===== src/rtl/adc_avg_pkg.sv =====
`default_nettype none
// ============================================================================
// Module : adc_avg_pkg
// Brief  : FSM state encoding, accumulator sizing and window-exponent clamp
// Rev    : 1.0  initial release
// ============================================================================
package adc_avg_pkg;

    typedef logic [1:0] state_t;

    localparam state_t c_st_idle   = 2'd0;
    localparam state_t c_st_settle = 2'd1;
    localparam state_t c_st_accum  = 2'd2;
    localparam state_t c_st_output = 2'd3;

    // Accumulator width for the default 12-bit samples and 1024-sample window
    localparam int c_acc_width = 12 + 10;

    function automatic int acc_width(input int adc_width, input int log2_max_samps);
        return adc_width + log2_max_samps;
    endfunction

    function automatic logic [3:0] clamp_log2(input logic [3:0] log2_req,
                                              input logic [3:0] log2_max);
        return (log2_req > log2_max) ? log2_max : log2_req;
    endfunction

endpackage
`default_nettype wire


===== src/rtl/adc_ch_accum.sv =====
`default_nettype none
// ============================================================================
// Module : adc_ch_accum
// Brief  : Single-channel sample accumulator with floor-divide-by-2^L output
// Rev    : 1.0  initial release
// ============================================================================
module adc_ch_accum #(
    parameter int ADC_WIDTH      = 12,
    parameter int LOG2_MAX_SAMPS = 10
) (
    input  logic                 clk,
    input  logic                 rst_n,
    input  logic                 i_clear,
    input  logic                 i_enable,
    input  logic                 i_signed,
    input  logic [ADC_WIDTH-1:0] i_sample,
    input  logic [3:0]           i_shift,
    output logic [ADC_WIDTH-1:0] o_average
);
    import adc_avg_pkg::*;

    localparam int c_acc_w = acc_width(ADC_WIDTH, LOG2_MAX_SAMPS);

    logic [c_acc_w-1:0]        r_acc;
    logic [c_acc_w-1:0]        w_sample_ext;
    logic signed [c_acc_w-1:0] w_acc_signed;
    logic                      w_ext_bit;

    assign w_ext_bit    = i_signed & i_sample[ADC_WIDTH-1];
    assign w_sample_ext = {{LOG2_MAX_SAMPS{w_ext_bit}}, i_sample};
    assign w_acc_signed = $signed(r_acc);

    always_ff @(posedge clk or negedge rst_n) begin
        if (!rst_n) begin
            r_acc <= '0;
        end else if (i_clear) begin
            r_acc <= '0;
        end else if (i_enable) begin
            r_acc <= r_acc + w_sample_ext;
        end
    end

    // Both shifts floor the quotient; the signed one keeps negative averages negative.
    always_comb begin
        if (i_signed) begin
            o_average = ADC_WIDTH'(w_acc_signed >>> i_shift);
        end else begin
            o_average = ADC_WIDTH'(r_acc >> i_shift);
        end
    end

endmodule
`default_nettype wire


===== src/rtl/adc_multi_average.sv =====
`default_nettype none
// ============================================================================
// Module : adc_multi_average
// Brief  : Multi-channel windowed ADC averager with settle delay and run control
// Rev    : 1.0  initial release
// ============================================================================
module adc_multi_average #(
    parameter int NUM_CH         = 2,
    parameter int ADC_WIDTH      = 12,
    parameter int LOG2_MAX_SAMPS = 10,
    parameter int CFG_WIDTH      = 32
) (
    input  logic                          ADC_CLK,
    input  logic                          RST_N,
    input  logic                          START,
    input  logic                          ABORT,
    input  logic                          CONTINUOUS,
    input  logic                          SIGNED_MODE,
    input  logic [3:0]                    LOG2_SAMPS,
    input  logic [CFG_WIDTH-1:0]          TIMER_OFFSET,
    input  logic [NUM_CH*ADC_WIDTH-1:0]   ADC_DATA_IN,
    output logic [NUM_CH*ADC_WIDTH-1:0]   AVE_OUT,
    output logic                          AVE_VALID,
    output logic                          DONE,
    output logic                          BUSY
);
    import adc_avg_pkg::*;

    localparam int                 c_cnt_w     = LOG2_MAX_SAMPS;
    localparam logic [3:0]         c_max_log2  = 4'(LOG2_MAX_SAMPS);
    localparam logic [c_cnt_w-1:0] c_full_mask = '1;
    localparam logic [c_cnt_w-1:0] c_cnt_one   = c_cnt_w'(1);
    localparam logic [CFG_WIDTH-1:0] c_cfg_one = CFG_WIDTH'(1);

    state_t                      r_state;
    logic                        r_busy;
    logic                        r_valid;
    logic                        r_done;
    logic                        r_signed;
    logic [3:0]                  r_log2;
    logic [CFG_WIDTH-1:0]        r_timer;
    logic [CFG_WIDTH-1:0]        r_settle_cnt;
    logic [c_cnt_w-1:0]          r_samp_cnt;
    logic [NUM_CH*ADC_WIDTH-1:0] r_ave_out;

    logic [NUM_CH*ADC_WIDTH-1:0] w_ave_next;
    logic [c_cnt_w-1:0]          w_win_mask;
    logic                        w_win_last;
    logic                        w_clear;
    logic                        w_enable;

    // Low L bits set: the sample counter value on the final capture of the window
    assign w_win_mask = c_full_mask >> (c_max_log2 - r_log2);
    assign w_win_last = (r_samp_cnt == w_win_mask);

    assign w_clear  = ABORT
                    | ((r_state == c_st_idle)   & START)
                    | ((r_state == c_st_output) & CONTINUOUS);
    assign w_enable = (r_state == c_st_accum) & ~ABORT;

    generate
        for (genvar g = 0; g < NUM_CH; g++) begin : g_ch
            adc_ch_accum #(
                .ADC_WIDTH      (ADC_WIDTH),
                .LOG2_MAX_SAMPS (LOG2_MAX_SAMPS)
            ) u_accum (
                .clk       (ADC_CLK),
                .rst_n     (RST_N),
                .i_clear   (w_clear),
                .i_enable  (w_enable),
                .i_signed  (r_signed),
                .i_sample  (ADC_DATA_IN[g*ADC_WIDTH +: ADC_WIDTH]),
                .i_shift   (r_log2),
                .o_average (w_ave_next[g*ADC_WIDTH +: ADC_WIDTH])
            );
        end
    endgenerate

    always_ff @(posedge ADC_CLK or negedge RST_N) begin
        if (!RST_N) begin
            r_state      <= c_st_idle;
            r_busy       <= 1'b0;
            r_valid      <= 1'b0;
            r_done       <= 1'b0;
            r_signed     <= 1'b0;
            r_log2       <= '0;
            r_timer      <= '0;
            r_settle_cnt <= '0;
            r_samp_cnt   <= '0;
            r_ave_out    <= '0;
        end else begin
            r_valid <= 1'b0;
            r_done  <= 1'b0;
            if (ABORT) begin
                r_state      <= c_st_idle;
                r_busy       <= 1'b0;
                r_settle_cnt <= '0;
                r_samp_cnt   <= '0;
            end else begin
                case (r_state)
                    c_st_idle: begin
                        if (START) begin
                            r_log2       <= clamp_log2(LOG2_SAMPS, c_max_log2);
                            r_timer      <= TIMER_OFFSET;
                            r_signed     <= SIGNED_MODE;
                            r_busy       <= 1'b1;
                            r_samp_cnt   <= '0;
                            r_settle_cnt <= TIMER_OFFSET;
                            r_state      <= (TIMER_OFFSET == '0) ? c_st_accum : c_st_settle;
                        end
                    end
                    c_st_settle: begin
                        if (r_settle_cnt <= c_cfg_one) begin
                            r_settle_cnt <= '0;
                            r_state      <= c_st_accum;
                        end else begin
                            r_settle_cnt <= r_settle_cnt - c_cfg_one;
                        end
                    end
                    c_st_accum: begin
                        if (w_win_last) begin
                            r_samp_cnt <= '0;
                            r_state    <= c_st_output;
                        end else begin
                            r_samp_cnt <= r_samp_cnt + c_cnt_one;
                        end
                    end
                    c_st_output: begin
                        r_ave_out <= w_ave_next;
                        r_valid   <= 1'b1;
                        if (CONTINUOUS) begin
                            r_settle_cnt <= r_timer;
                            r_state      <= (r_timer == '0) ? c_st_accum : c_st_settle;
                        end else begin
                            r_done  <= 1'b1;
                            r_busy  <= 1'b0;
                            r_state <= c_st_idle;
                        end
                    end
                    default: begin
                        r_busy  <= 1'b0;
                        r_state <= c_st_idle;
                    end
                endcase
            end
        end
    end

    assign AVE_OUT   = r_ave_out;
    assign AVE_VALID = r_valid;
    assign DONE      = r_done;
    assign BUSY      = r_busy;

endmodule
`default_nettype wire

===== config.mk =====
export PLATFORM = ihp-sg13g2
export DESIGN_NAME = adc_multi_average
export DESIGN_NICKNAME = d
export VERILOG_FILES = /design/src/rtl/adc_avg_pkg.sv /design/src/rtl/adc_ch_accum.sv /design/src/rtl/adc_multi_average.sv
export SDC_FILE = /design/constraint.sdc
export NUM_CORES = 1
export LEC_CHECK = 0
export BUFFER_PORTS_ARGS = -buffer_cell sg13g2_buf_2
export CORE_ASPECT_RATIO = 1.2
export CORE_UTILIZATION = 55
export DETAILED_ROUTE_END_ITERATION = 12
export PLACE_DENSITY_LB_ADDON = 0.05
export SKIP_CTS_REPAIR_TIMING = 1
export SLEW_MARGIN = 20
export SYNTH_ARGS = -nofsm -noshare
export SYNTH_HDL_FRONTEND = slang
export SYNTH_HIERARCHICAL = 1
export SYNTH_SLANG_ARGS = --single-unit

===== constraint.sdc =====
create_clock -name ADC_CLK -period 1.8 [get_ports ADC_CLK]
set_input_delay 0.36 -clock ADC_CLK [delete_from_list [all_inputs] [get_ports ADC_CLK]]
set_output_delay 0.36 -clock ADC_CLK [all_outputs]
set_load 0.05 [all_outputs]

# ---- Word-level counts from Yosys, hierarchy flattened
# Index checks and enable logic that the tools add are counted.
dict set report op_classes {
  addsub 5
  magnitude_cmp 2
  n_eq_ne 9
  shift 5
  mux 33
  bitwise 8
  n_reduce_logical 13
}
# cell n
set ops {}
lappend ops {{2-to-1 mux 32 bit} 4}
lappend ops {{case mux 32 bit (3 select lines)} 1}
lappend ops {{2-to-1 mux 22 bit} 4}
lappend ops {{logical NOT 32 bit} 2}
lappend ops {{adder 22 bit} 2}
lappend ops {{right shift 22 x 4 -> 12 bit} 2}
lappend ops {{>>> shifter 22 x 4 -> 12 bit} 2}
lappend ops {{<= comparator 32 x 1 -> 1 bit, second input constant} 1}
lappend ops {{subtractor 32 x 1 -> 32 bit, second input constant} 1}
lappend ops {{2-to-1 mux 10 bit} 3}
lappend ops {{2-to-1 mux 12 bit} 2}
lappend ops {{case mux 10 bit (2 select lines)} 1}
lappend ops {{!= test 3 bit, second input constant} 5}
lappend ops {{2-to-1 mux 2 bit} 7}
lappend ops {{AND reduction 3 bit} 4}
lappend ops {{adder 10 x 1 -> 10 bit, second input constant} 1}
lappend ops {{equality test 10 bit} 1}
lappend ops {{right shift 10 x 4 -> 10 bit, first input constant} 1}
lappend ops {{2-to-1 mux 1 bit} 8}
lappend ops {{case mux 2 bit (4 select lines)} 1}
lappend ops {{nonzero test 3 bit} 2}
lappend ops {{AND 1 bit} 5}
lappend ops {{equality test 2 bit, second input constant} 2}
lappend ops {{greater-than comparator 4 bit, second input constant} 1}
lappend ops {{other kinds (10)} 12}
dict set report totals {
  regBits 152
  wordCells 87
}

# ---- Logic depth before layout (Yosys ltp)
# Gate-level depths: netlist of run 1.
dict set report depth {
  ltp_word 6
  ltp_mapped 11
}

# ---- Hierarchy
# Netlist of run 1, hierarchy kept.
# module instances cells_per_inst area_each_um2 seq_area_each_um2
set modules_own_cells {}
lappend modules_own_cells {adc_multi_average 1 603 10480.4 5290.8}
lappend modules_own_cells {adc_ch_accum 2 362 4896.7 1077.8}

# ---- Worst setup path before layout of run 1
# No wires, ideal clock.
dict set report synth_timing {
  kind {input to register}
  startpoint {in ABORT}
  endpoint {reg g_ch[0].u_accum.r_acc[20]}
  setup_ns 0.118
  t_arrival_ns 1.722
  required_time_ns 1.682
  path_slack_ns -0.040
  path_stages 11
  path_cell_list {buf_1 > nor2_2 > nand2_1 > inv_1 > buf_1 > inv_1 > or3_1 > or2_1 > nor4_2 > or3_1 > and3_1}
}
dict set report synth_via {
  elab_chain_cells 3
  elab_cells_between_ends 6
  cone_classes {1 x mux; 4 x bitwise; 1 x reduce/logical}
}
# item line_no
set synth_rtl {}
lappend synth_rtl {{start: declaration} adc_multi_average.sv:16} ;# input logic ABORT,
lappend synth_rtl {{inverter 1 bit (no source line)} -}
lappend synth_rtl {{AND 1 bit} adc_multi_average.sv:59} ;# assign w_enable = (r_state == c_st_accum) & ~ABORT;
lappend synth_rtl {{via w_enable} adc_multi_average.sv:50} ;# logic w_enable;
lappend synth_rtl {{nonzero test 2 bit (no source line)} -}
lappend synth_rtl {{end signal: assignment} adc_ch_accum.sv:39} ;# r_acc <= r_acc + w_sample_ext;
lappend synth_rtl {{end: declaration} adc_ch_accum.sv:24} ;# logic [c_acc_w-1:0] r_acc;
# The timed path passes the listed nets, and every way through them passes these cells.
# A chain may end at the register's enable or synchronous reset.

# ---- Worst setup path in the final report of run 1
dict set report layout_timing {
  startpoint {reg g_ch[0].u_accum.r_acc[4]}
  endpoint {reg g_ch[0].u_accum.r_acc[20]}
}
dict set report layout_via {
  elab_chain_cells 3
}
# item line_no
set layout_rtl {}
lappend layout_rtl {{adder 22 bit} adc_ch_accum.sv:39}
lappend layout_rtl {{2-to-1 mux 22 bit} adc_ch_accum.sv:38} ;# end else if (i_enable) begin
lappend layout_rtl {{2-to-1 mux 22 bit} adc_ch_accum.sv:36} ;# end else if (i_clear) begin
# No other way between the ends. The select of a mux whose other input is x is not followed.

==> results by stage, run 1 <==
Status:
- The run finished, with violations left.
- The checks that failed: fanout limit.

GRT:
- Global routing consumed, over all layers together, 11.1% of the routing resources.
- The global route total overflow is 0.
- The first global-routing pass estimated 68300 µm of wire.
- The number of antenna violations at the first check in global routing is 0.
- The number of global-route vias before repair came to 10500.
- The maximum number of pins on one net before global-route repair is 17.

Critical path:
- For the worst setup path, the data arrival time is 1960 ps.
- STA classifies the critical path endpoint as a register.
- The number of cells traversed by the worst register-to-register path is 11.
- The worst setup path startpoint is g_ch[0].u_accum/r_acc[4].
- The worst setup path is of the reg -> reg kind.
- The startpoint identified for the worst register-to-register timing path is g_ch[0].u_accum/r_acc[4].
- Data on the critical path is required at its endpoint by a little over 2000 ps.
- The endpoint identified for the worst register-to-register timing path is g_ch[0].u_accum/r_acc[20].
- In this run the worst path has a maximum fanout of 5.
- Following the worst setup path forward leads to its endpoint at g_ch[0].u_accum/r_acc[20].
- The worst setup slack for register-to-register paths is 80 ps.
- The worst setup path is launched from a register.

Routing:
- After the first detailed-routing iteration, the DRC count stood at 695.
- The remaining design rule violation count is 0.
- After detailed routing, the number of vias per cell comes to 6.48.
- The number of vias in the routed layout is 10500.
- The routed wire length is 43300 µm.
- The post-route antenna net violation count is 0.
- The first detailed-routing pass took 5 iterations.
- Dividing the detail-routed wire length by the instance count gives 26.8 µm.

Clock tree:
- The clock drives 152 sinks.
- The clock buffer count from CTS is 49.
- The deepest clock path buffer count is 3.
- The clock tree from TritonCTS is done.
- The number of H-tree levels is 5.
- The cell chosen for the clock root is sg13g2_buf_8.
- After clock tree synthesis, the clock-pin slew on the worst setup and hold paths is 30 ps.
- The insertion delay to the later sink of the worst-skew pair is 380 ps.

Synthesis:
- The number of warnings printed during yosys synthesis is 5.
- The mean area per synthesized cell is 15.3 µm².
- The number of nets produced by synthesis is 1393.
- The flip-flop cell with the highest count after synthesis is sg13g2_dfrbpq_1.
- The share of the Yosys chip area taken by registers is 36.7%.
- After technology mapping, the gate count stands at ~1300.
- The post-synthesis cell area is 0.0203 mm².
- The synthesized design contains 152 register bits.
- The number of distinct library cells after synthesis is 38.

Placed design:
- Detailed placement finished with a half-perimeter wire length of 34100 µm.
- After detailed placement, the design holds a cell count of 1553.
- The global placement routability congestion is 0.523.
- The quantity of I/O buffers inserted on ports is 92.

Final layout:
- Leaving out fill and tap cells, the most frequent cell in the layout is sg13g2_buf_1.
- The repair_antennas step left the layout with diodes totalling 0.
- Cells fill 65.5% of the core in the end.
- The flip-flop and latch area is 0.00746 mm².
- The final layout contains approximately 1700 nets.
- The multi-input combinational cells in the finished layout cover a total of 0.0116 mm².
- In the layout the commonest cells are 221 x sg13g2_buf_1, 149 x sg13g2_mux2_1, 143 x sg13g2_dfrbpq_1, 132 x sg13g2_nor2_1, 118 x sg13g2_o21ai_1.
- The filler cell count in the final layout is 1891.
- Cells with a size suffix above 1 make up 14.0% of the layout.
- The layout-stage area growth over the synthesis result is 17.3%.
- The non-filler instance count after layout is approximately 1600.

Die:
- The horizontal die dimension is approximately 210 µm.
- From bottom edge to top edge, the die measures 245 µm.
- The starting density of the core is a little under three fifths.
- 93 I/O pins were placed.
- The die covers 0.0516 mm².
- The floorplan has 55 rows.
- During tapcell insertion the tool placed 0 well taps.
- The core region is about 0.036 mm².

Timing:
- The total of endpoints with negative setup slack in the final report is 0.
- Subtracting the final worst setup slack from the clock period gives 1720 ps.
- In this run the tightest slew margin relative to its limit is 86.2%.
- The final number of hold-violating endpoints came to 0.
- Setup total negative slack on the finished layout was measured at 0 ps.
- Static timing analysis puts the maximum clock frequency at between 500 and 600 MHz.
- Setup repair after global routing could not meet its margin everywhere.
- The max-fanout violation count is 1.
- The final max-slew violation count is 0.
- The share of the clock period used by the worst path is between 90% and 100%.
- At the pin with the least slew margin, the transition time is 346 ps.
- The final clock skew is 22.9 ps.

Flow run:
- The number of max-capacitance violations reported is 0.

Power:
- For this design the ratio of total power to cell area is between 600 and 700 mW/mm².
- Summing internal, switching and leakage power gives ~14 mW.
- The worst IR drop on VDD is 0.00771 V.
- The static leakage is around 920 nW.

Worst hold path:
- The path category of the worst min-delay check is in -> reg.
[layer usage]
| layer | wire length, µm | track usage (%) | up-vias |
|---|---|---|---|
| Metal1 | - | - | 5429 |
| Metal2 | 22900 | 28.4 | 4772 |
| Metal3 | 18800 | 17.0 | 262 |
| Metal4 | 1600 | 0.179 | 12 |
| Metal5 | 26 | 0 | - |
[area by class of cell]
| class | instances | area share (%) |
|---|---|---|
| clock inverter | 8 | 0.183 |
| timing repair buffer | 350 | 12.3 |
| inverter | 46 | 1.10 |
| multi-input combinational | 1012 | 48.8 |
| clock buffer | 49 | 6.32 |
| sequential | 152 | 31.4 |
[worst min path at each step]
| stage | start | to | slack [ps] | depth (start not counted) |
|---|---|---|---|---|
| 2_1_floorplan | r_settle_cnt[31] | r_settle_cnt[31] | 260 | 2 |
| 3_3_place_gp | r_settle_cnt[15] | r_settle_cnt[15] | 280 | 2 |
| 3_5_place_dp | r_settle_cnt[31] | r_settle_cnt[31] | 290 | 2 |
| 4_1_cts | CONTINUOUS | DONE | 100 | 2 |
| 5_1_grt | CONTINUOUS | DONE | 60 | 2 |
| 6_report | CONTINUOUS | DONE | 130 | 2 |
[stage by stage]
step	area (µm²)	setup slack, ps	hold slack, ps
floorplan	20300	6.64	261
global placement	22100	-84.3	284
detailed placement	22100	-111	289
CTS	23600	73.1	103
global route	23800	-22.5	62.0
finish	23800	83.7	125
[sequential cells by signal, indices dropped and copies added, names as in the netlist, 2 cells and up]
signal,count
AVE_OUT,24
g_ch.u_accum/r_acc,44
r_log2,4
r_samp_cnt,10
r_settle_cnt,32
r_state,2
r_timer,32
[report_power, final]
part	switching [mW]	internal, mW
registers	0.511	5.74
logic	2.29	2.03
clock network	1.21	2.65
[synthesized netlist by cell type, drive strengths merged (19+ instances only)]
cell | instances | area share [%]
inv | 46 | 1.3
and3 | 20 | 1.3
dfrbpq | 152 | 37
nand2b | 21 | 0.94
o21ai | 118 | 5.3
nand3 | 27 | 1.2
nor3 | 37 | 1.7
buf | 117 | 5.2
nor2b | 30 | 1.3
a22oi | 57 | 3.1
a21oi | 81 | 3.8
and2 | 32 | 1.4
mux2 | 153 | 14
a221oi | 25 | 1.8
xnor2 | 31 | 2.2
a21o | 19 | 1.2
xor2 | 25 | 1.8
nor2 | 136 | 4.9
nand2 | 83 | 3.0
nor4 | 31 | 1.8
[kinds of logic (layout without fill, tap and decap cells)]
logic type	after synthesis	after routing	share of synthesized area [%]
XOR/XNOR	56	56	4.01
multiplexers	163	163	15.6
buffers and inverters	163	453	6.49
flip-flops	152	152	36.7
AND/OR/NAND/NOR	493	493	22.1
AO/OA/AOI/OAI	300	300	15.1
[worst max-delay path, cell delays in order, from the launching register on]
cell	delay, ps
sg13g2_dfrbpq_1	230
sg13g2_xor2_1	140
sg13g2_nand3_1	150
sg13g2_nor2b_1	130
sg13g2_a221oi_1	100
sg13g2_a22oi_1	130
sg13g2_buf_2	110
sg13g2_o21ai_1	50
sg13g2_buf_2	100
sg13g2_a221oi_1	180
sg13g2_or3_1	150
sg13g2_and3_1	120
No activity file was read; power rests on OpenSTA's default activity.
==> inputs of run 2 (changes only) <==
Settings changed: CORE_UTILIZATION 55 to 40, PLACE_DENSITY from default to 0.68, PLACE_DENSITY_LB_ADDON 0.05 to default.
==> run 2 against run 1 <==
  * The flow still finishes with violations (fanout limit)
  * Sequential power hardly changed
  * Critical path depth is 1 lower
  * Count of clock-buffer cells in the layout stayed put
  * Flip-flop and latch count stayed put
  * Design area is 0.40% lower
  * Die area is 31% higher
  * Utilization is 18 points lower
  * Register-to-register slack hardly changed
  * Global-route usage is 2.6 points lower
  * Non-clock buffer count is 5 lower
  * Wire length is 2.7% higher
  * Critical path type unchanged
  * Largest cell class unchanged
  * Fmax is 0.49% lower
==> results by stage, run 2 (same netlist as run 1, synthesis figures left out) <==
Status:
- Outcome: finished, violations left (unchanged).
- Violated checks: fanout limit (unchanged).

Routing:
- The number of vias in the routed layout is 10800 (was 10500).
- The routed wire length on Metal4 is 2200 µm (was 1600 µm).
- The routed length per instance is 27.6 µm (was 26.8 µm).
- The remaining design rule violation count came to 0 (unchanged).
- The wire length the detailed router placed on Metal2 is 24200 µm (was 22900 µm).
- The iteration count of the initial detailed-routing pass came to 5 (unchanged).
- The via density per instance was 6.69 (was 6.48).
- The routed wire length was 44500 µm (was 43300 µm).
- The highest layer used for signal routing is Metal5 (unchanged).
- The wire length on Metal3 is 18100 µm (was 18800 µm).
- The number of violations reported at the end of detailed-routing iteration 0 is 734 (was 695).
- The post-route antenna net violation count was 0 (unchanged).

Critical path:
- The slowest cell on the critical path is sg13g2_dfrbpq_1 (unchanged).
- The peak per-stage delay on the critical path was 210 ps (was 230 ps).
- The endpoint required time on the critical path came to 2050 ps (was 2040 ps).
- The endpoint kind of the worst setup timing path is a register (unchanged).
- Cell chain of the critical path: xor2_1 -> and3_1 -> nor2b_1 -> a221oi_1 -> a22oi_1 -> buf_1 -> a21o_1 -> nand3_1 -> a21oi_1 -> mux2_1 (was xor2_1 -> nand3_1 -> nor2b_1 -> a221oi_1 -> a22oi_1 -> buf_2 -> o21ai_1 -> buf_2 -> a221oi_1 -> or3_1 -> and3_1).
- The arrival time at the worst endpoint is 1970 ps (was 1960 ps).
- The type of the setup path with the least slack is reg -> reg (unchanged).
- The nature of the critical path startpoint is a register (unchanged).
- The critical-path maximum fanout is 4 (was 5).

Clock tree:
- The clock buffer count from CTS is 49 (unchanged).
- The deepest clock path buffer count was 3 (unchanged).
- The clock transition at the registers of the reported paths is 30 ps (about the same).
- The number of H-tree levels is 5 (unchanged).
- The cell chosen for the clock root was sg13g2_buf_8 (unchanged).
- The clock tree from TritonCTS is done (unchanged).
- The clock sink total is 152 (unchanged).
- The insertion delay to the later sink of the worst-skew pair is 370 ps (was 380 ps).

Power:
- The static leakage came to 1750 nW (was 921 nW).
- The worst IR drop on VDD was 0.00873 V (was 0.00771 V).
- The areal power density over the cells is 607 mW/mm² (about the same).
- The overall power consumption was 14.4 mW (about the same).

Placed design:
- The global placement routability congestion is 0.497 (was 0.523).
- The number of cells after detailed placement is 1548 (was 1553).
- The quantity of I/O buffers inserted on ports is 92 (unchanged).
- The placed wire-length estimate is 35300 µm (was 34100 µm).

Die:
- The I/O pin count is 93 (unchanged).
- The area of the core region is 0.0496 mm² (was 0.0363 mm²).
- The count of inserted tapcells is 0 (unchanged).
- The starting density of the core is 40.9% (was 55.8%).
- The standard-cell row count is 64 (was 55).
- The horizontal die dimension is 241 µm (was 210 µm).
- The total die area is 0.0677 mm² (was 0.0516 mm²).
- The height of the chip is 282 µm (was 245 µm).

Timing:
- The final number of hold-violating endpoints was 0 (unchanged).
- The total of endpoints with negative setup slack in the final report is 0 (unchanged).
- The share of the clock period used by the worst path came to 95.8% (was 95.4%).
- The maximum achievable frequency is 580 MHz (was 583 MHz).
- The relative max-transition margin is 86.1% (was 86.2%).
- The actual transition at the worst max-transition pin came to 350 ps (was 346 ps).
- The max-fanout violation count came to 1 (unchanged).
- The final clock skew is 12.4 ps (was 22.9 ps).
- The final max-slew violation count was 0 (unchanged).
- The post-route minimum period was 1720 ps (about the same).

Final layout:
- The non-filler instance count after layout is 1612 (was 1617).
- The number of flip-flops in the largest register came to 44 (unchanged).
- Commonest cells after routing, fill and taps aside: 216 x sg13g2_buf_1, 149 x sg13g2_mux2_1, 148 x sg13g2_dfrbpq_1, 133 x sg13g2_nor2_1, 119 x sg13g2_buf_2 (was 221 x sg13g2_buf_1, 149 x sg13g2_mux2_1, 143 x sg13g2_dfrbpq_1, 132 x sg13g2_nor2_1, 118 x sg13g2_o21ai_1).
- The antenna diode count is 0 (unchanged).
- The proportion of layout cells with a drive suffix above 1 came to 13.5% (was 14.0%).
- The most frequent standard cell in the layout excluding fill and tap cells is sg13g2_buf_1 (unchanged).
- The layout net count was 1672 (was 1677).
- The post-route core utilization was 47.8% (was 65.5%).
- The layout-stage area growth over the synthesis result came to 16.8% (was 17.3%).
- Registers with the highest flip-flop counts: g_ch.u_accum/r_acc x44, r_settle_cnt x32, r_timer x32 (unchanged).
- The largest register by flop count is g_ch.u_accum/r_acc (unchanged).
- The filler cell count in the final layout came to 2922 (was 1891).

GRT:
- The maximum number of pins on one net before global-route repair is 17 (unchanged).
- The all-layer global routing usage came to 8.53% (was 11.1%).
- The global route total overflow is 0 (unchanged).
- The number of antenna violations at the first check in global routing is 0 (unchanged).
- The global-route wire length before repair is 69300 µm (was 68300 µm).
- The number of global-route vias before repair was 10400 (was 10500).

Worst hold path:
- The path category of the worst min-delay check is in -> reg (unchanged).

Flow run:
- The number of max-capacitance violations reported is 0 (unchanged).
-- run 2: cell types whose count changed in the layout (fill, tap and decap cells not counted), moves of 2 or more --
cell             previous run  this run
sg13g2_dfrbpq_2             9         4
sg13g2_nor3_2               4         2
sg13g2_buf_1              221       216
sg13g2_buf_4                5         2
sg13g2_nor3_1              33        35
sg13g2_dfrbpq_1           143       148
sg13g2_buf_2              116       119
-- run 2: worst paths after layout --
kind | startpoint | end | slack (ps) | cells past startpoint
worst max-delay path | g_ch[0].u_accum/r_acc[8] | g_ch[0].u_accum/r_acc[12] | 80 | 10
worst min-delay path | CONTINUOUS | DONE | 150 | 2
worst max register to register | g_ch[0].u_accum/r_acc[8] | g_ch[0].u_accum/r_acc[12] | 80 | 10
worst min register to register | r_settle_cnt[31] | r_settle_cnt[31] | 290 | 2
max in group asynchronous | RST_N | r_timer[21] | 950 | 4
min in group asynchronous | RST_N | g_ch[0].u_accum/r_acc[11] | 350 | 2
-- run 2: critical path: cells and delay by family, from the launching register on --
kind | cells | cell delay (ps)
flops | 1 | 210
mux | 1 | 170
simple gates | 3 | 410
xor+xnor | 1 | 120
compound gates | 4 | 560
buf+inv | 1 | 130
-- run 2: routing by layer --
metal / vias to the layer above / track usage (%)
Metal4: 5 / 0.338
Metal3: 376 / 12.4
Metal5: - / 0
Metal1: 5421 / -
Metal2: 4980 / 22.5
-- run 2: area by class of cell --
cell class	instances	area, µm²	share of cell area, %
inverters	46	261	1.10
repair buffers	345	2860	12.1
clock buffers	49	1500	6.35
multi-input cells	1012	11600	48.8
flip-flops and latches	152	7450	31.5
clock inverters	8	43.5	0.184
-- run 2: through the flow --
stage	setup TNS, ps	setup slack [ps]	area (µm²)	hold slack (ps)
2_1_floorplan	0	6.64	20300	261
3_3_place_gp	-1010	-94.2	22000	276
3_5_place_dp	-1720	-121	22000	284
4_1_cts	0	50.6	23600	88.1
5_1_grt	-48.2	-23.2	23700	91.0
6_report	0	75.3	23700	148
-- run 2: power by group --
| group | switching (mW) | total, mW | internal, mW |
|---|---|---|---|
| sequential | 0.515 | 6.25 | 5.74 |
| combinational | 2.29 | 4.29 | 2.00 |
| clock | 1.20 | 3.84 | 2.65 |
==> inputs of run 3 (changes only) <==
Settings changed: SYNTH_HIERARCHICAL 1 to default.
==> run 3 against run 2 <==
  * The run ends with fanout limit, setup timing unresolved
  * Count of clock-buffer cells in the layout unchanged
  * Sequential power rose by 2%
  * Die area up 0.11%
  * Clock power is essentially flat
  * Design area rose by 0.68%
==> results by stage, run 3 <==
Status:
- Outcome: finished, violations left (unchanged).
- Violated checks: fanout limit, setup timing (was fanout limit).

Synthesis:
- The number of distinct library cells after synthesis is 36 (was 38).
- The most numerous cell in the Yosys netlist is sg13g2_o21ai_1 (was sg13g2_dfrbpq_1).
- The fraction of synthesized cell area taken by the top area cell type is 36.7% (about the same).
- The number of nets produced by synthesis is 1490 (was 1393).
- The post-synthesis sequential element count is 152 (unchanged).
- The leading area contributor after synthesis is sg13g2_dfrbpq_1 (unchanged).
- The sequential element share of the synthesized area is 36.7% (about the same).
- The mean area per synthesized cell is 14.3 µm² (was 15.3 µm²).
- The flip-flop cell with the highest count after synthesis is sg13g2_dfrbpq_1 (unchanged).
- The post-synthesis cell area is 0.0203 mm² (about the same).
- The number of warnings printed during yosys synthesis was 1 (was 5).
- Cells taking the most area after synthesis: sg13g2_dfrbpq_1 37%, sg13g2_mux2_1 9.1%, sg13g2_o21ai_1 8.8% (was sg13g2_dfrbpq_1 37%, sg13g2_mux2_1 13%, sg13g2_o21ai_1 5.3%).
- The instance count of the mapped netlist is 1424 (was 1327).
- Top cell types by occurrence after synthesis: 198 x sg13g2_o21ai_1, 152 x sg13g2_dfrbpq_1, 139 x sg13g2_nand2_1, 118 x sg13g2_buf_1, 117 x sg13g2_nor2_1 (was 152 x sg13g2_dfrbpq_1, 149 x sg13g2_mux2_1, 133 x sg13g2_nor2_1, 118 x sg13g2_o21ai_1, 96 x sg13g2_buf_1).

Critical path:
- The critical register-to-register path endpoint is g_ch[1].u_accum.r_acc[19] (was g_ch[0].u_accum/r_acc[12]).
- The start of the worst register-to-register path is g_ch[1].u_accum.r_acc[0] (was g_ch[0].u_accum/r_acc[8]).
- The nature of the critical path startpoint was a register (unchanged).
- The arrival time at the worst endpoint is 2110 ps (was 1970 ps).
- The type of the setup path with the least slack was reg -> reg (unchanged).
- The critical-path maximum fanout is 3 (was 4).
- The endpoint kind of the worst setup timing path is a register (unchanged).
- The worst setup slack for register-to-register paths is -60 ps (was 80 ps).
- The endpoint required time on the critical path is 2050 ps (about the same).
- The number of cells traversed by the worst register-to-register path is 11 (was 10).

Final layout:
- The most frequent standard cell in the layout excluding fill and tap cells is sg13g2_buf_1 (unchanged).
- The layout net count came to 1773 (was 1672).
- The non-filler instance count after layout came to 1713 (was 1612).
- The proportion of layout cells with a drive suffix above 1 is 12.3% (was 13.5%).
- The filler cell count in the final layout is 2970 (was 2922).
- The number of flip-flops in the largest register is 44 (unchanged).
- Registers with the highest flip-flop counts: g_ch.u_accum.r_acc x44, r_settle_cnt x32, r_timer x32 (was g_ch.u_accum/r_acc x44, r_settle_cnt x32, r_timer x32).
- Commonest cells after routing, fill and taps aside: 244 x sg13g2_buf_1, 198 x sg13g2_o21ai_1, 145 x sg13g2_dfrbpq_1, 139 x sg13g2_nand2_1, 117 x sg13g2_buf_2 (was 216 x sg13g2_buf_1, 149 x sg13g2_mux2_1, 148 x sg13g2_dfrbpq_1, 133 x sg13g2_nor2_1, 119 x sg13g2_buf_2).
- The largest register by flop count is g_ch.u_accum.r_acc (was g_ch.u_accum/r_acc).
- The antenna diode count is 0 (unchanged).
- The layout-stage area growth over the synthesis result is 17.5% (was 16.8%).
- The total non-filler cell area in the finished layout is 0.0239 mm² (was 0.0237 mm²).

Routing:
- The wire length on Metal3 is 18900 µm (was 18100 µm).
- The routed wire length on Metal4 came to 2030 µm (was 2200 µm).
- The via density per instance came to 6.59 (was 6.69).
- The wire length the detailed router placed on Metal2 is 24400 µm (was 24200 µm).
- The routed length per instance is 26.5 µm (was 27.6 µm).
- The number of vias in the routed layout was 11300 (was 10800).
- The number of violations reported at the end of detailed-routing iteration 0 is 734 (unchanged).
- The iteration count of the initial detailed-routing pass is 5 (unchanged).
- The routed wire length is 45300 µm (was 44500 µm).
- The remaining design rule violation count is 0 (unchanged).
- The post-route antenna net violation count is 0 (unchanged).

Die:
- The total die area was 0.0678 mm² (was 0.0677 mm²).
- The starting density of the core is 40.9% (about the same).
- The area of the core region is 0.0496 mm² (unchanged).
- The standard-cell row count was 64 (unchanged).
- The I/O pin count is 93 (unchanged).
- The height of the chip is 282 µm (about the same).
- The count of inserted tapcells is 0 (unchanged).
- The horizontal die dimension came to 241 µm (about the same).

Clock tree:
- The insertion delay to the later sink of the worst-skew pair is 380 ps (was 370 ps).
- The clock buffer count from CTS is 49 (unchanged).
- The number of H-tree levels was 5 (unchanged).
- The clock sink total came to 152 (unchanged).
- The clock transition at the registers of the reported paths came to 30 ps (about the same).
- The cell chosen for the clock root is sg13g2_buf_8 (unchanged).
- The deepest clock path buffer count is 3 (unchanged).
- The clock tree from TritonCTS is done (unchanged).

Placed design:
- The placed cell area came to 0.0220 mm² (about the same).
- The number of cells after detailed placement came to 1644 (was 1548).
- The worst setup timing slack at the placement stage is -241 ps (was -121 ps).
- The quantity of I/O buffers inserted on ports is 92 (unchanged).
- The placed wire-length estimate is 36100 µm (was 35300 µm).
- The global placement routability congestion is 0.477 (was 0.497).

GRT:
- The all-layer global routing usage came to 8.66% (was 8.53%).
- The Metal3 demand-to-capacity share in global routing is 12.9% (was 12.4%).
- The Metal2 routing resource usage after global routing is 22.5% (about the same).
- The busiest layer in global routing is Metal2 (unchanged).
- The number of antenna violations at the first check in global routing is 0 (unchanged).
- The number of global-route vias before repair was 11000 (was 10400).
- The maximum number of pins on one net before global-route repair was 17 (unchanged).
- The Metal4 capacity usage during global routing is 0.121% (was 0.338%).
- The global route total overflow is 0 (unchanged).
- The global-route wire length before repair is 70800 µm (was 69300 µm).

Timing:
- The post-route minimum period is 1860 ps (was 1720 ps).
- The worst-case setup margin in the final layout is -61.0 ps (was 75.3 ps).
- The actual transition at the worst max-transition pin was 289 ps (was 350 ps).
- Setup repair after global routing could not meet its margin everywhere.
- The relative max-transition margin is 88.5% (was 86.1%).
- The final number of hold-violating endpoints is 0 (unchanged).
- The final clock skew came to 17.4 ps (was 12.4 ps).
- The maximum achievable frequency is 537 MHz (was 580 MHz).
- The final max-slew violation count is 0 (unchanged).
- The max-fanout violation count is 1 (unchanged).
- The setup TNS is -399 ps (was 0 ps).
- The total of endpoints with negative setup slack in the final report came to 11 (was 0).
- The share of the clock period used by the worst path came to 103% (was 95.8%).

Worst hold path:
- The start point of the worst hold path is CONTINUOUS (unchanged).
- The hold path endpoint is DONE (unchanged).
- The path category of the worst min-delay check was in -> reg (unchanged).
- The cell count of the worst hold path came to 2 (unchanged).

Power:
- The switching portion of total power is 30.3% (was 27.8%).
- The internal power is 10.8 mW (was 10.4 mW).
- The share of power burned in the clock network came to 24.9% (was 26.7%).
- The switching power of the nets came to 4.69 mW (was 4.00 mW).
- The areal power density over the cells was 650 mW/mm² (was 607 mW/mm²).
- The proportion of power drawn by flip-flops and latches came to 41.1% (was 43.5%).
- The static leakage is 1730 nW (was 1750 nW).
- The overall power consumption was 15.5 mW (was 14.4 mW).
- The worst IR drop on VDD is 0.0104 V (was 0.00873 V).
- The combinational group share of total power is 33.9% (was 29.8%).

Flow run:
- The number of max-capacitance violations reported is 0 (unchanged).
run 3: changes by cell type after synthesis, moves of 9 or more:
cell             delta
sg13g2_a21oi_1     +10
sg13g2_and3_1      -10
sg13g2_buf_1       +22
sg13g2_inv_1       +21
sg13g2_mux2_1      -47
sg13g2_nand2_1     +56
sg13g2_nand2b_1    +18
sg13g2_nand3_1     +11
sg13g2_nand3b_1     -9
sg13g2_nor2_1      -16
sg13g2_nor2b_1     -15
sg13g2_o21ai_1     +80
sg13g2_xnor2_1     -12
sg13g2_xor2_1      -14
run 3: how the worst max path moves through the flow:
stage / from / end / cells after the start
after floorplan: ADC_DATA_IN[13] / g_ch[1].u_accum.r_acc[21] / 12
after global placement: ADC_DATA_IN[12] / g_ch[1].u_accum.r_acc[19] / 12
after detailed placement: ADC_DATA_IN[13] / g_ch[1].u_accum.r_acc[14] / 12
after CTS: g_ch[1].u_accum.r_acc[1] / g_ch[1].u_accum.r_acc[19] / 11
after global routing: g_ch[1].u_accum.r_acc[1] / g_ch[1].u_accum.r_acc[14] / 12
final: g_ch[1].u_accum.r_acc[0] / g_ch[1].u_accum.r_acc[19] / 11
run 3: metrics by stage:
stage,utilization (%),hold slack [ps]
floorplan,-,268
global placement,44.4,275
detailed placement,44.5,280
CTS,47.6,121
global route,48.1,122
finish,48.1,157
run 3: cell type report:
cell class	instances	area (µm²)	share of cell area, %
clock buffers	49	1500	6.31
inverters	63	347	1.45
repair buffers	372	3060	12.8
clock inverters	8	43.5	0.183
multi-input cells	1069	11400	47.9
flip-flops and latches	152	7460	31.3
run 3: power groups by stage:
stage	Sequential, mW	Clock [mW]	Combinational [mW]
floorplan	6.40	0	3.57
global route	6.47	4.08	5.74
detailed placement	6.41	0	5.11
global placement	6.39	0	5.01
finish	6.38	3.87	5.26
CTS	6.38	3.91	5.13
run 3: logic make-up after synthesis:
| logic type | share of synthesized area [%] |
|---|---|
| simple gates | 22.3 |
| compound gates | 20.3 |
| buf+inv | 7.44 |
| flops | 36.7 |
| mux | 11.2 |
| xor+xnor | 2.15 |
run 3: metal layers:
layer	vias up	part of all wire (%)
Metal2	5184	54
Metal5	-	0.077
Metal1	5739	-
Metal4	2	4.5
Metal3	368	42
run 3: critical path, stage by stage, from the launching register on:
cell and delay [ps]:
sg13g2_dfrbpq_2 200, sg13g2_nand2_2 60, sg13g2_a221oi_1 200, sg13g2_a21o_1 190
sg13g2_a221oi_1 120, sg13g2_or2_1 150, sg13g2_a221oi_1 220, sg13g2_a221oi_1 170
sg13g2_nor2_2 110, sg13g2_buf_1 90, sg13g2_mux4_1 120, sg13g2_a21o_1 100
